[config.mk]
export PLATFORM = ihp-sg13g2
export DESIGN_NAME = cache_mem_arbiter_flat
export DESIGN_NICKNAME = d
export VERILOG_FILES = /design/src/rtl/cache_mem_arbiter_if.sv /design/src/rtl/cache_mem_arbiter.sv /design/src/flat_wrapper.sv
export SDC_FILE = /design/constraint.sdc
export NUM_CORES = 1
export LEC_CHECK = 0
export BUFFER_PORTS_ARGS = -buffer_cell sg13g2_buf_2
export CELL_PAD_IN_SITES_DETAIL_PLACEMENT = 2
export CELL_PAD_IN_SITES_GLOBAL_PLACEMENT = 2
export CORE_MARGIN = 20
export CORE_UTILIZATION = 32
export CTS_CLUSTER_DIAMETER = 120
export DETAILED_ROUTE_END_ITERATION = 10
export PLACE_DENSITY_LB_ADDON = 0.1
export SLEW_MARGIN = 20
export SYNTH_ARGS = -nofsm -noshare
export SYNTH_HDL_FRONTEND = slang
export SYNTH_SLANG_ARGS = --single-unit
[constraint.sdc]
create_clock -name CLK -period 1.9 [get_ports CLK]
set_input_delay 0.38 -clock CLK [delete_from_list [all_inputs] [get_ports CLK]]
set_output_delay 0.38 -clock CLK [all_outputs]
set_load 0.03 [all_outputs]
[src/rtl/cache_mem_arbiter_if.sv]
// cache_mem_arbiter_if: bus bundle between the cache miss/writeback paths,
// the arbiter and the RAM port.
//   master - arbiter view: takes icache/dcache requests and ram_ack/ramload,
//            drives waits, loads, RAM strobes/address/data and arb_err.
//   slave  - environment view (caches + RAM), the mirror image.
// Signals:
//   iREN/iaddr, iwait/iload                      icache request / response
//   dREN/dWEN/daddr/dstore/d_lock, dwait/dload   dcache request / response
//   ramREN/ramWEN/ramaddr/ramstore, ram_ack/ramload   RAM port
//   arb_err                                      watchdog abort pulse
interface cache_mem_arbiter_if #(
   parameter int ADDR_W = 32,
   parameter int DATA_W = 32
);
   logic              iREN;
   logic [ADDR_W-1:0] iaddr;
   logic              iwait;
   logic [DATA_W-1:0] iload;
   logic              dREN;
   logic              dWEN;
   logic [ADDR_W-1:0] daddr;
   logic [DATA_W-1:0] dstore;
   logic              d_lock;
   logic              dwait;
   logic [DATA_W-1:0] dload;
   logic              ramREN;
   logic              ramWEN;
   logic [ADDR_W-1:0] ramaddr;
   logic [DATA_W-1:0] ramstore;
   logic              ram_ack;
   logic [DATA_W-1:0] ramload;
   logic              arb_err;

   modport master (
      input  iREN, iaddr, dREN, dWEN, daddr, dstore, d_lock, ram_ack, ramload,
      output iwait, iload, dwait, dload, ramREN, ramWEN, ramaddr, ramstore, arb_err
   );

   modport slave (
      output iREN, iaddr, dREN, dWEN, daddr, dstore, d_lock, ram_ack, ramload,
      input  iwait, iload, dwait, dload, ramREN, ramWEN, ramaddr, ramstore, arb_err
   );
endinterface

[src/rtl/cache_mem_arbiter.sv]
// cache_mem_arbiter: shares one word-wide RAM port between icache and dcache.
// One single-word transaction at a time: arbitrate in IDLE, hold the winner's
// request in a GRANT state until ram_ack or the watchdog fires, then return to
// IDLE for at least one cycle.
// Ports:
//   CLK   rising-edge clock
//   nRST  synchronous active-low reset
//   bus   cache_mem_arbiter_if.master (cache requests/responses, RAM port)
// Parameters: ADDR_W, DATA_W, TIMEOUT (watchdog limit in GRANT cycles, >= 1).
// Optional feature: define ARB_RR_EN for round-robin between the two caches;
// otherwise dcache has fixed priority. The dcache lock overrides both.
module cache_mem_arbiter #(
   parameter int ADDR_W  = 32,
   parameter int DATA_W  = 32,
   parameter int TIMEOUT = 255
) (
   input  logic                 CLK,
   input  logic                 nRST,
   cache_mem_arbiter_if.master  bus
);

   localparam int CNT_W = (TIMEOUT < 1) ? 1 : $clog2(TIMEOUT + 1);

   typedef enum logic [1:0] {IDLE, IGRANT, DGRANT} state_t;

   typedef struct packed {
      logic              we;
      logic [ADDR_W-1:0] addr;
      logic [DATA_W-1:0] data;
   } req_t;

   state_t           state, state_n;
   req_t             req_q, req_n;
   logic [CNT_W-1:0] cnt;
   logic             lock_q, lock_n;
   logic             d_req, i_req, pick_d, pick_i;
   logic             granted, at_limit, expired, done;

`ifdef ARB_RR_EN
   logic             last_d_q;   // 1 = dcache won the most recent grant
`endif

   // Eligibility: the lock flag shuts the icache out entirely.
   assign d_req = bus.dREN | bus.dWEN;
   assign i_req = bus.iREN & ~lock_q;

`ifdef ARB_RR_EN
   assign pick_d = d_req & (~i_req | ~last_d_q);
`else
   assign pick_d = d_req;
`endif
   assign pick_i = i_req & ~pick_d;

   assign granted  = (state != IDLE);
   assign at_limit = (cnt == CNT_W'(TIMEOUT));
   // ram_ack in the limit cycle still counts as a normal completion.
   assign expired  = granted & at_limit & ~bus.ram_ack;
   // A completion in a reset cycle is abandoned, so no wait-low escapes.
   assign done     = granted & nRST & (bus.ram_ack | at_limit);

   always_comb begin
      state_n      = state;
      req_n        = req_q;
      lock_n       = lock_q;
      bus.ramREN   = 1'b0;
      bus.ramWEN   = 1'b0;
      bus.ramaddr  = '0;
      bus.ramstore = '0;
      bus.iwait    = 1'b1;
      bus.iload    = '0;
      bus.dwait    = 1'b1;
      bus.dload    = '0;
      bus.arb_err  = 1'b0;

      case (state)
         IDLE: begin
            if (!bus.d_lock) lock_n = 1'b0;
            if (pick_d) begin
               state_n = DGRANT;
               req_n   = '{we: bus.dWEN, addr: bus.daddr, data: bus.dstore};
            end else if (pick_i) begin
               state_n = IGRANT;
               req_n   = '{we: 1'b0, addr: bus.iaddr, data: '0};
            end
         end
         IGRANT, DGRANT: begin
            // RAM side runs purely from the latched request.
            bus.ramREN  = ~req_q.we;
            bus.ramWEN  = req_q.we;
            bus.ramaddr = req_q.addr;
            if (req_q.we) bus.ramstore = req_q.data;
            if (done) begin
               state_n = IDLE;
               if (expired)
                  lock_n = 1'b0;
               else if (state == DGRANT && bus.d_lock)
                  lock_n = 1'b1;
               if (state == IGRANT) begin
                  bus.iwait = 1'b0;
                  if (bus.ram_ack) bus.iload = bus.ramload;
               end else begin
                  bus.dwait = 1'b0;
                  if (bus.ram_ack && !req_q.we) bus.dload = bus.ramload;
               end
               bus.arb_err = expired;
            end
         end
         default: state_n = IDLE;
      endcase
   end

   always_ff @(posedge CLK) begin
      if (!nRST) begin
         state  <= IDLE;
         req_q  <= '0;
         cnt    <= '0;
         lock_q <= 1'b0;
      end else begin
         state  <= state_n;
         req_q  <= req_n;
         lock_q <= lock_n;
         // Cleared while idle so every grant starts from zero; saturates.
         if (state == IDLE)
            cnt <= '0;
         else if (!bus.ram_ack && !at_limit)
            cnt <= cnt + CNT_W'(1);
      end
   end

`ifdef ARB_RR_EN
   always_ff @(posedge CLK) begin
      if (!nRST)
         last_d_q <= 1'b1;
      else if (state == IDLE && (pick_d || pick_i))
         last_d_q <= pick_d;
   end
`endif

endmodule

[src/flat_wrapper.sv]
// flat-port wrapper written by rule: the top's interface ports become plain ports
module cache_mem_arbiter_flat 
#(
   parameter int ADDR_W  = 32,
   parameter int DATA_W  = 32,
   parameter int TIMEOUT = 255
)
  (CLK, nRST, bus_iREN, bus_iaddr, bus_dREN, bus_dWEN, bus_daddr, bus_dstore, bus_d_lock, bus_ram_ack, bus_ramload, bus_iwait, bus_iload, bus_dwait, bus_dload, bus_ramREN, bus_ramWEN, bus_ramaddr, bus_ramstore, bus_arb_err);
  cache_mem_arbiter_if #(.ADDR_W(ADDR_W), .DATA_W(DATA_W)) bus_i ();
  input  logic CLK;
  input  logic nRST;
  input wire logic [$bits(bus_i.iREN)-1:0] bus_iREN;
  input wire logic [$bits(bus_i.iaddr)-1:0] bus_iaddr;
  input wire logic [$bits(bus_i.dREN)-1:0] bus_dREN;
  input wire logic [$bits(bus_i.dWEN)-1:0] bus_dWEN;
  input wire logic [$bits(bus_i.daddr)-1:0] bus_daddr;
  input wire logic [$bits(bus_i.dstore)-1:0] bus_dstore;
  input wire logic [$bits(bus_i.d_lock)-1:0] bus_d_lock;
  input wire logic [$bits(bus_i.ram_ack)-1:0] bus_ram_ack;
  input wire logic [$bits(bus_i.ramload)-1:0] bus_ramload;
  output wire logic [$bits(bus_i.iwait)-1:0] bus_iwait;
  output wire logic [$bits(bus_i.iload)-1:0] bus_iload;
  output wire logic [$bits(bus_i.dwait)-1:0] bus_dwait;
  output wire logic [$bits(bus_i.dload)-1:0] bus_dload;
  output wire logic [$bits(bus_i.ramREN)-1:0] bus_ramREN;
  output wire logic [$bits(bus_i.ramWEN)-1:0] bus_ramWEN;
  output wire logic [$bits(bus_i.ramaddr)-1:0] bus_ramaddr;
  output wire logic [$bits(bus_i.ramstore)-1:0] bus_ramstore;
  output wire logic [$bits(bus_i.arb_err)-1:0] bus_arb_err;
  assign bus_i.iREN = bus_iREN;
  assign bus_i.iaddr = bus_iaddr;
  assign bus_i.dREN = bus_dREN;
  assign bus_i.dWEN = bus_dWEN;
  assign bus_i.daddr = bus_daddr;
  assign bus_i.dstore = bus_dstore;
  assign bus_i.d_lock = bus_d_lock;
  assign bus_i.ram_ack = bus_ram_ack;
  assign bus_i.ramload = bus_ramload;
  assign bus_iwait = bus_i.iwait;
  assign bus_iload = bus_i.iload;
  assign bus_dwait = bus_i.dwait;
  assign bus_dload = bus_i.dload;
  assign bus_ramREN = bus_i.ramREN;
  assign bus_ramWEN = bus_i.ramWEN;
  assign bus_ramaddr = bus_i.ramaddr;
  assign bus_ramstore = bus_i.ramstore;
  assign bus_arb_err = bus_i.arb_err;
  cache_mem_arbiter #(.ADDR_W(ADDR_W), .DATA_W(DATA_W), .TIMEOUT(TIMEOUT)) u_core (.CLK(CLK), .nRST(nRST), .bus(bus_i));
endmodule
=== Yosys cells after proc, flatten, opt, wreduce, memory -nomap -nowiden ===
Index checks and enable logic that the tools add are counted.

* Output and inout bits: 133
* Bits in registers: 76
* Input port bits: 135

* Reductions and logical operators: 15
* Bitwise logic cells: 13
* Multiplexer cells: 32
* Add/subtract/negate cells: 1
* Eq/ne operators: 7

{| class="wikitable"
|+ Operator list
! cell !! number
|-
| 2-to-1 mux 32 bit || 11
|-
| 2-to-1 mux 65 bit || 2
|-
| 2-to-1 mux 1 bit || 14
|-
| adder 8 x 1 -> 8 bit, second input constant || 1
|-
| == test 8 bit, second input constant || 1
|-
| bitwise AND 1 bit || 6
|-
| 2-to-1 mux 2 bit || 3
|-
| != test 3 x 1 -> 1 bit, second input constant || 2
|-
| nonzero test 2 bit || 3
|-
| NOT 1 bit || 5
|-
| case mux 2 bit (2 select lines) || 1
|-
| AND reduction 2 bit || 2
|-
| AND reduction 4 bit || 1
|-
| OR reduction 2 bit || 2
|-
| logical AND 1 bit || 3
|-
| zero test 1 bit || 3
|-
| == test 2 x 1 -> 1 bit, second input constant || 1
|-
| == test 2 bit, second input constant || 1
|-
| zero test 2 bit || 1
|-
| != test 2 x 1 -> 1 bit, second input constant || 1
|-
| != test 2 bit, second input constant || 1
|-
| bitwise OR 1 bit || 2
|-
| case mux 1 bit (2 select lines) || 1
|}

=== Longest topological paths before layout ===
Gate-level depths: netlist of the first run.

* Word-level depth: 6
* Mapped depth: 8
* Gate-level depth less buffers: 4

=== Worst setup path before layout of the first run ===
No wires, ideal clock.

* Path kind: input -> output
* Start point: input port bus_ram_ack
* End point: output port bus_dload[10]
* Cell stages on the path: 4
* Arrival time: 976 ps
* Path slack: 544 ps
* Data required time: 1520 ps
* Cells stage by stage: nand2_1 -> nor3_2 -> buf_8 -> and2_1

* Cells in the longest elaborated chain, start to end: 5
* Elaborated cells on any way between the ends: 7
* Those cells by class: 4 x mux; 2 x bitwise; 1 x reduce/logical

{| class="wikitable"
|+ RTL lines
! item !! line !! text
|-
| start: declaration || flat_wrapper.sv:19 || <nowiki>input wire logic [$bits(bus_i.ram_ack)-1:0] bus_ram_ack;</nowiki>
|-
| logical AND 1 bit || cache_mem_arbiter.sv:103 || <nowiki>if (bus.ram_ack && !req_q.we) bus.dload = bus.ramload;</nowiki>
|-
| 2-to-1 mux 32 bit || cache_mem_arbiter.sv:103 ||
|-
| 2-to-1 mux 32 bit || cache_mem_arbiter.sv:98 || <nowiki>if (state == IGRANT) begin</nowiki>
|-
| 2-to-1 mux 32 bit * || cache_mem_arbiter.sv:92 || <nowiki>if (done) begin</nowiki>
|-
| 2-to-1 mux 32 bit * || cache_mem_arbiter.sv:75 || <nowiki>case (state)</nowiki>
|-
| end: declaration || flat_wrapper.sv:24 || <nowiki>output wire logic [$bits(bus_i.dload)-1:0] bus_dload;</nowiki>
|}

Every way passes the cells marked *; elsewhere a longest branch is shown, timed or not.

=== Worst setup path after layout of the first run ===
* Start point: register u_core.state[0]
* End point: output port bus_dload[22]

* Cells in the longest elaborated chain, start to end: 5
* Elaborated cells on any way between the ends: 9
* Those cells by class: 2 x eq/ne; 3 x mux; 2 x bitwise; 2 x reduce/logical

{| class="wikitable"
|+ RTL lines
! item !! line !! text
|-
| start: declaration || cache_mem_arbiter.sv:32 || <nowiki>state_t state, state_n;</nowiki>
|-
| start signal: assignment || cache_mem_arbiter.sv:119 || <nowiki>state <= state_n;</nowiki>
|-
| nonzero test 2 bit || cache_mem_arbiter.sv:54 || <nowiki>assign granted = (state != IDLE);</nowiki>
|-
| bitwise AND 1 bit (2 in a row) || cache_mem_arbiter.sv:59 || <nowiki>assign done = granted & nRST & (bus.ram_ack | at_limit);</nowiki>
|-
| 2-to-1 mux 32 bit || cache_mem_arbiter.sv:92 ||
|-
| 2-to-1 mux 32 bit * || cache_mem_arbiter.sv:75 ||
|}

Marks and branches as above.

==> results of run 1 <==
sequential cells by signal (all words and copies together) (netlist names):
name / cells
u_core.cnt: 8
u_core.lock_q: 1
u_core.req_q: 65
u_core.state: 2
cells in the mapped netlist:
| cell type | number | share of area, % |
|---|---|---|
| sg13g2_dfrbpq_1 | 76 | 43 |
| sg13g2_xnor2_1 | 1 | 0.17 |
| sg13g2_and2_1 | 132 | 14 |
| sg13g2_and3_1 | 2 | 0.29 |
| sg13g2_nand4_1 | 3 | 0.37 |
| sg13g2_a21oi_1 | 8 | 0.83 |
| sg13g2_nor2_2 | 31 | 3.9 |
| sg13g2_nor4_1 | 1 | 0.12 |
| sg13g2_or3_1 | 1 | 0.15 |
| sg13g2_nand3_1 | 3 | 0.31 |
| sg13g2_buf_1 | 7 | 0.58 |
| sg13g2_nand2_1 | 6 | 0.50 |
| sg13g2_buf_16 | 4 | 2.1 |
| sg13g2_nor2b_1 | 34 | 3.5 |
| sg13g2_tiehi | 1 | 0.083 |
| sg13g2_nand2b_2 | 2 | 0.33 |
| sg13g2_nor3_1 | 6 | 0.62 |
| sg13g2_and4_1 | 2 | 0.33 |
| sg13g2_inv_1 | 7 | 0.44 |
| sg13g2_buf_4 | 5 | 0.83 |
| sg13g2_o21ai_1 | 8 | 0.83 |
| sg13g2_nand2_2 | 1 | 0.12 |
| sg13g2_nand3b_1 | 4 | 0.58 |
| sg13g2_nor2_1 | 44 | 3.7 |
| sg13g2_buf_8 | 16 | 4.3 |
| sg13g2_or2_1 | 1 | 0.10 |
| sg13g2_mux2_1 | 36 | 7.5 |
| sg13g2_nor3_2 | 32 | 6.0 |
| sg13g2_a22oi_1 | 32 | 4.0 |
| sg13g2_buf_2 | 12 | 1.2 |
routing by layer:
| layer | vias to the layer above | global-route usage (%) | share of wire, % |
|---|---|---|---|
| Metal5 | - | 0 | 0 |
| Metal4 | 0 | 0.0640 | 1.1 |
| Metal3 | 39 | 14.7 | 49 |
| Metal2 | 2044 | 20.4 | 50 |
| Metal1 | 2461 | - | - |
final timing paths:
kind	startpoint	end	slack, ps	cells after the start
max	u_core.state[0]	bus_dload[22]	100	6
max reg2reg	u_core.state[0]	u_core.req_q[33]	530	8
min reg2reg	u_core.lock_q	u_core.lock_q	290	2
min	bus_dstore[2]	u_core.req_q[2]	270	3
cell families after synthesis:
kind of cell,after synthesis,share of synthesized area (%)
AO/OA/AOI/OAI,48,5.63
XOR/XNOR,1,0.166
buffers and inverters,51,9.49
flip-flops,76,42.6
multiplexers,36,7.47
other,1,0.0830
AND/OR/NAND/NOR,305,34.6
layout by cell type (no fill, tap or decap), types with 2 or more instances in the layout:
master,count
sg13g2_nor3_1,6
sg13g2_nor2_2,31
sg13g2_a21oi_1,8
sg13g2_nor2_1,44
sg13g2_o21ai_1,8
sg13g2_nand2_1,6
sg13g2_buf_2,280
sg13g2_inv_1,11
sg13g2_and3_1,2
sg13g2_nand4_1,3
sg13g2_dfrbpq_1,76
sg13g2_nand3_1,3
sg13g2_nand2b_2,2
sg13g2_a22oi_1,32
sg13g2_nor3_2,32
sg13g2_nor2b_1,34
sg13g2_tiehi,76
sg13g2_and2_1,131
sg13g2_buf_1,49
sg13g2_buf_8,3
sg13g2_and4_1,2
sg13g2_buf_16,16
sg13g2_mux2_1,36
sg13g2_nand3b_1,4
final cells by class:
cell class              count  area (um^2)  share of cell area (%)
multi-input cells         390         4180                    34.3
flip-flops and latches     76         3720                    30.5
repair buffers            331         2940                    24.1
clock buffers              17          749                    6.14
tie cells                  76          552                    4.52
inverters                   7         38.1                   0.312
clock inverters             4         21.8                   0.178
through the flow:
step / setup slack, ps / std cells
after floorplan: 544 / 593
after global placement: 221 / 877
after detailed placement: 136 / 877
after CTS: 54.7 / 898
after global routing: -20.9 / 901
final: 104 / 901
power by group:
part	switching, mW	internal [mW]
Sequential	0.0416	2.32
Combinational	0.367	0.295
Clock	0.549	1.27
worst max-delay path, cell delays in order (launching register included):
cell and delay (ps):
sg13g2_dfrbpq_1 200, sg13g2_nand2b_2 160, sg13g2_nor3_2 210, sg13g2_buf_2 180, sg13g2_buf_2 130, sg13g2_and2_1 100
sg13g2_buf_2 120
what timing repair did:
item | 4_1_cts | 5_1_grt
endpoints found under the setup margin | 19 | 26
pin swaps | 0 | 1
hold endpoints to repair | 0 | 0
hold buffers | 0 | 0
gates resized for setup | 4 | 4
setup buffers | 0 | 3
==> results.py, run 1 <==
metrics = {
    "run_status": {
        "run_status": "finished, violations left",
        "failed_checks": "max-fanout violations",
    },
    "clocking": {
        "count_of_clock_tree_sinks": 76,
        "cts-root-to-sink-buffers": 2,
        "cts_inserted_buffers": 17,
        "cts_tree": "built",
        "clk_root_buffer_cell": "sg13g2_buf_8",
        "worstSkewPairLatency_ps": 300,
        "ctsHtreeMaxLevel": 4,
        "worst_setup_hold_path_clk_slew_ps": 30,
    },
    "logic_synthesis": {
        "synth_area_mm2": 0.00874,
        "synth.lib_cells_used.distinct": 30,
        "post_synth.cell_area_avg_um2": 16.9,
        "synth-warning-count": 1,
        "seq_area_frac_synth_pct": 42.6,
        "ys_ff_latch": 76,
        "synthCells": 518,
    },
    "setup_path": {
        "endpoint_kind": "primary output",
        "timing.critical_path.arrival_ps": 1420,
        "worst_setup_path_start_kind": "register",
        "timing.critical_path.fanout_max": 8,
        "worstSetupPathType": "register to primary output",
        "crit_required_ps": 1520,
    },
    "power_and_ir_drop": {
        "pwr_dens_mw_per_mm2": 396,
        "design_power_total_mw": 4.84,
        "peakVddDrop_v": 0.00840,
        "power.static_leakage_nw": 969,
    },
    "job": {
        "cap_viol_max_count": 0,
    },
    "sta": {
        "report.final.slew_viol_count": 0,
        "fmaxAchievable_ghz": 0.557,
        "finalCritPeriodShare_pct": 94.5,
        "worst_slew_margin_rel_pct": 86.9,
        "period_minus_slack_ps": 1800,
        "fanout_violations": 1,
        "tightest_slew_ps": 328,
        "timing.final.setup_violations": 0,
        "finalSetupTns_ps": 0,
        "fin_skew_ps": 3.94,
        "hold_viol": 0,
        "finalHoldWorstSlack_ps": 270,
    },
    "floorplan": {
        "tapCellCount": 0,
        "die_width_um": 205,
        "initial_utilization_pct": 32.6,
        "die-area_mm2": 0.0421,
        "die-height_um": 205,
        "placeableCoreArea_mm2": 0.0268,
        "top_level_ports": 268,
        "rows": 43,
    },
    "cells_and_area": {
        "antennaDiodeCount": 0,
        "post-route-util_pct": 45.5,
        "finalInstanceArea_mm2": 0.0122,
        "post_route_cells_drive_above_1_share_pct": 40.6,
        "fin_nets": 1034,
        "area.growth.synth_to_final_pct": 39.7,
        "n_fill_cell": 1831,
    },
    "min_path": {
        "worst_hold_path_type": "input pin to register",
    },
    "routing": {
        "metal2_wire_length_um": 13800,
        "drtIter0Drc": 197,
        "metal4_wirelength_um": 315,
        "dr_wl_metal3_um": 13500,
        "detail_route.vias_per_cell": 5.04,
        "drt_pass1_iterations": 4,
        "remaining_drc_errors": 0,
        "wirelength_um": 27600,
        "dr_total_vias": 4544,
        "drt-wirelength-per-cell_um": 30.7,
        "drtAntennaViolNets": 0,
    },
    "global_routing": {
        "antenna_violations_before_repair": 0,
        "global_route.usage.total_pct": 8.62,
        "grt.overflow.total": 0,
        "largest_net_degree_at_the_start_of_global_routing": 17,
        "via_count_of_the_first_global_routing_pass": 5218,
        "grt_pass1_wl_um": 39900,
    },
    "place": {
        "place_congestion": 0.624,
        "detailed_place_hpwl_um": 23500,
        "placed_area_mm2": 0.0114,
        "io_buffers": 267,
    },
}
Note: power is estimated with default switching activity, not from simulation.
==> run 2: changes to the inputs <==
--- a/config.mk
+++ b/config.mk
@@ -5,14 +5,15 @@
 export SDC_FILE = /design/constraint.sdc
 export NUM_CORES = 1
 export LEC_CHECK = 0
+export ABC_AREA = 1
 export BUFFER_PORTS_ARGS = -buffer_cell sg13g2_buf_2
 export CELL_PAD_IN_SITES_DETAIL_PLACEMENT = 2
 export CELL_PAD_IN_SITES_GLOBAL_PLACEMENT = 2
 export CORE_MARGIN = 20
-export CORE_UTILIZATION = 32
+export CORE_UTILIZATION = 30
 export CTS_CLUSTER_DIAMETER = 120
 export DETAILED_ROUTE_END_ITERATION = 10
-export PLACE_DENSITY_LB_ADDON = 0.1
+export PLACE_DENSITY = 0.85
 export SLEW_MARGIN = 20
 export SYNTH_ARGS = -nofsm -noshare
 export SYNTH_HDL_FRONTEND = slang
==> run 2 against run 1 <==
Against the previous run:
- the run ends with max-fanout violations, negative setup slack unresolved
- clock power is essentially flat
- synthesized area is 4.6% lower
- largest cell class unchanged
- sequential cell count stayed put
- sequential power is 19% higher
- critical path type unchanged
- highest routed layer is now Metal5
==> results.py, run 2 <==
metrics = {
    "cells_and_area": {
        "final_cell_mix": "248 x sg13g2_buf_2, 99 x sg13g2_nor2b_1, 76 x sg13g2_tiehi",
        "post-route-util_pct": 46.8,
        "fin_nets": 1092,
        "layout_commonest_cell": "sg13g2_buf_2",
        "antennaDiodeCount": 0,
        "flip_flop_count_of_the_largest_register_all_copies_and_words_added": 65,
        "top_flop_regs": "u_core.req_q x65, u_core.cnt x8, u_core.state x2",
        "area.growth.synth_to_final_pct": 51.9,
        "post_route_cells_drive_above_1_share_pct": 39.8,
        "instances_no_fill": 959,
        "n_fill_cell": 1837,
        "registers.top_by_ff_count": "u_core.req_q",
    },
    "job": {
        "cap_viol_max_count": 0,
    },
    "logic_synthesis": {
        "ys_ff_latch": 76,
        "synthTopCellsByArea": "sg13g2_dfrbpq_1 45%, sg13g2_nor2b_1 11%, sg13g2_a21oi_1 7.7%",
        "synthCells": 560,
        "synth_largest_type_area_fraction_pct": 44.6,
        "synth_top_cells_by_count": "99 x sg13g2_nor2b_1, 76 x sg13g2_dfrbpq_1, 71 x sg13g2_a21oi_1",
        "seq_area_frac_synth_pct": 44.6,
        "synth_flop_cell": "sg13g2_dfrbpq_1",
        "yosysTopAreaCell": "sg13g2_dfrbpq_1",
        "synth-warning-count": 1,
        "synth_area_mm2": 0.00834,
        "synth.lib_cells_used.distinct": 25,
        "post_synth.cell_area_avg_um2": 14.9,
        "yosys.cell_count.top_type": "sg13g2_nor2b_1",
    },
    "setup_path": {
        "timing.critical_path.arrival_ps": 1520,
        "endpoint_kind": "primary output",
        "path_buf_inv": 4,
        "crit_path_top_delay_cell": "sg13g2_dfrbpq_2",
        "crit_required_ps": 1520,
        "worst_path_largest_cell_delay_ps": 190,
        "critical_path.most_common_cell": "sg13g2_nand2_2",
        "worst_setup_path_start_kind": "register",
        "crit_family": "simple AND/OR/NAND/NOR gates",
        "worstPathCellList": "nand2_2 > nor2b_2 > nand3_1 > nand2_2 > nand2_2 > inv_2 > nand3_1 > buf_8 > buf_4 > nor3_2 > buf_8",
        "worstSetupPathType": "register to primary output",
        "timing.critical_path.fanout_max": 8,
    },
    "routing": {
        "drt_pass1_iterations": 4,
        "drt-wirelength-per-cell_um": 30.5,
        "wirelength_um": 29200,
        "drtAntennaViolNets": 0,
        "dr_total_vias": 4941,
        "drtIter0Drc": 152,
        "remaining_drc_errors": 0,
        "detail_route.vias_per_cell": 5.15,
    },
    "floorplan": {
        "die_width_um": 207,
        "top_level_ports": 268,
        "die-area_mm2": 0.0427,
        "initial_utilization_pct": 30.8,
        "placeableCoreArea_mm2": 0.0271,
        "die-height_um": 207,
        "rows": 43,
        "tapCellCount": 0,
    },
    "global_routing": {
        "antenna_violations_before_repair": 0,
        "grt_pass1_wl_um": 40900,
        "via_count_of_the_first_global_routing_pass": 5356,
        "globalRoutemetal3Util_pct": 14.1,
        "largest_net_degree_at_the_start_of_global_routing": 17,
        "global_route.usage.total_pct": 8.67,
        "grt.overflow.total": 0,
        "gr-usage-metal2_pct": 21.4,
        "grt.metal4_usage_pct": 0,
        "top_usage_layer": "Metal2",
    },
    "sta": {
        "period_minus_slack_ps": 1900,
        "fanout_violations": 1,
        "worst_slew_margin_rel_pct": 86.6,
        "final_critical_path_setup_slack_ps": -1.81,
        "timing.final.setup_violations": 1,
        "hold_viol": 0,
        "report.final.slew_viol_count": 0,
        "finalHoldWorstSlack_ps": 280,
        "rsz0062_at_grt": "true",
        "finalCritPeriodShare_pct": 100,
        "tightest_slew_ps": 336,
        "fmaxAchievable_ghz": 0.526,
        "fin_skew_ps": 5.26,
    },
    "power_and_ir_drop": {
        "power.static_leakage_nw": 966,
        "pwr_dens_mw_per_mm2": 518,
        "design_power_total_mw": 6.57,
        "peakVddDrop_v": 0.00585,
    },
    "place": {
        "io_buffers": 267,
        "dpl_worst_slack_ps": 141,
        "placed_cells": 928,
        "place_congestion": 0.594,
        "detailed_place_hpwl_um": 23700,
    },
    "clocking": {
        "count_of_clock_tree_sinks": 76,
        "cts_inserted_buffers": 17,
        "worst_setup_hold_path_clk_slew_ps": 30,
        "clk_root_buffer_cell": "sg13g2_buf_8",
        "cts-root-to-sink-buffers": 2,
        "worstSkewPairLatency_ps": 300,
        "cts_tree": "built",
        "ctsHtreeMaxLevel": 4,
        "hold_buffers": 0,
    },
    "min_path": {
        "worst_hold_path_type": "input pin to register",
    },
    "run_status": {
        "failed_checks": "max-fanout violations, negative setup slack",
        "run_status": "finished, violations left",
    },
}
==> run 2: per-stage QoR <==
step | setup TNS (ps) | cell area [um^2]
after global routing | -2960 | 12700
final | -1.81 | 12700
after floorplan | 0 | 8890
after global placement | 0 | 11300
after CTS | 0 | 12200
after detailed placement | 0 | 11300
==> run 2: repair_timing <==
item,4_1_cts,5_1_grt
setup buffers,3,7
setup endpoints to repair,78,99
gates resized for setup,26,60
hold endpoints to repair,0,0
cloned,0,0
pin swaps,3,8
==> run 2: power by group <==
part	switching, mW	internal [mW]
Sequential	0.136	2.69
Combinational	1.22	0.723
Clock	0.534	1.26
Total	1.89	4.68
==> run 2: path summary, 6_finish.rpt <==
path | startpoint | to | slack (ps) | cells past startpoint
min | bus_dstore[20] | u_core.req_q[20] | 280 | 3
min reg2reg | u_core.lock_q | u_core.lock_q | 290 | 2
max reg2reg | u_core.state[1] | u_core.req_q[10] | 410 | 8
max | u_core.cnt[1] | bus_dload[7] | -2 | 11
==> run 2: cells by family after synthesis <==
group,Yosys count,synth area share [%]
AOI/OAI and AO/OA,138,15.7
xor gates and xnor gates,2,0.348
buffers and inverters,93,10.1
DFF,76,44.6
other,1,0.0870
and+or+nand+nor,250,29.1
==> run 2: worst register-to-register path, delay by kind of cell (launching register included) <==
kind,cells,stage delay (ps)
buf+inv,3,500
compound gates,2,390
flops,1,240
simple gates,3,220
==> run 2: final cells by class <==
class / count / area (um^2) / area share, %
clock inverter: 4 / 21.8 / 0.172
multi-input combinational: 390 / 3800 / 30.0
tie: 76 / 552 / 4.35
sequential: 76 / 3730 / 29.5
timing repair buffer: 349 / 3550 / 28.0
clock buffer: 17 / 749 / 5.91
inverter: 47 / 274 / 2.16
==> run 2: layer usage <==
layer   routed length (um)  part of all wire, %
Metal5                   7                0.024
Metal3               13300                   45
Metal4                 428                  1.5
Metal2               15500                   53
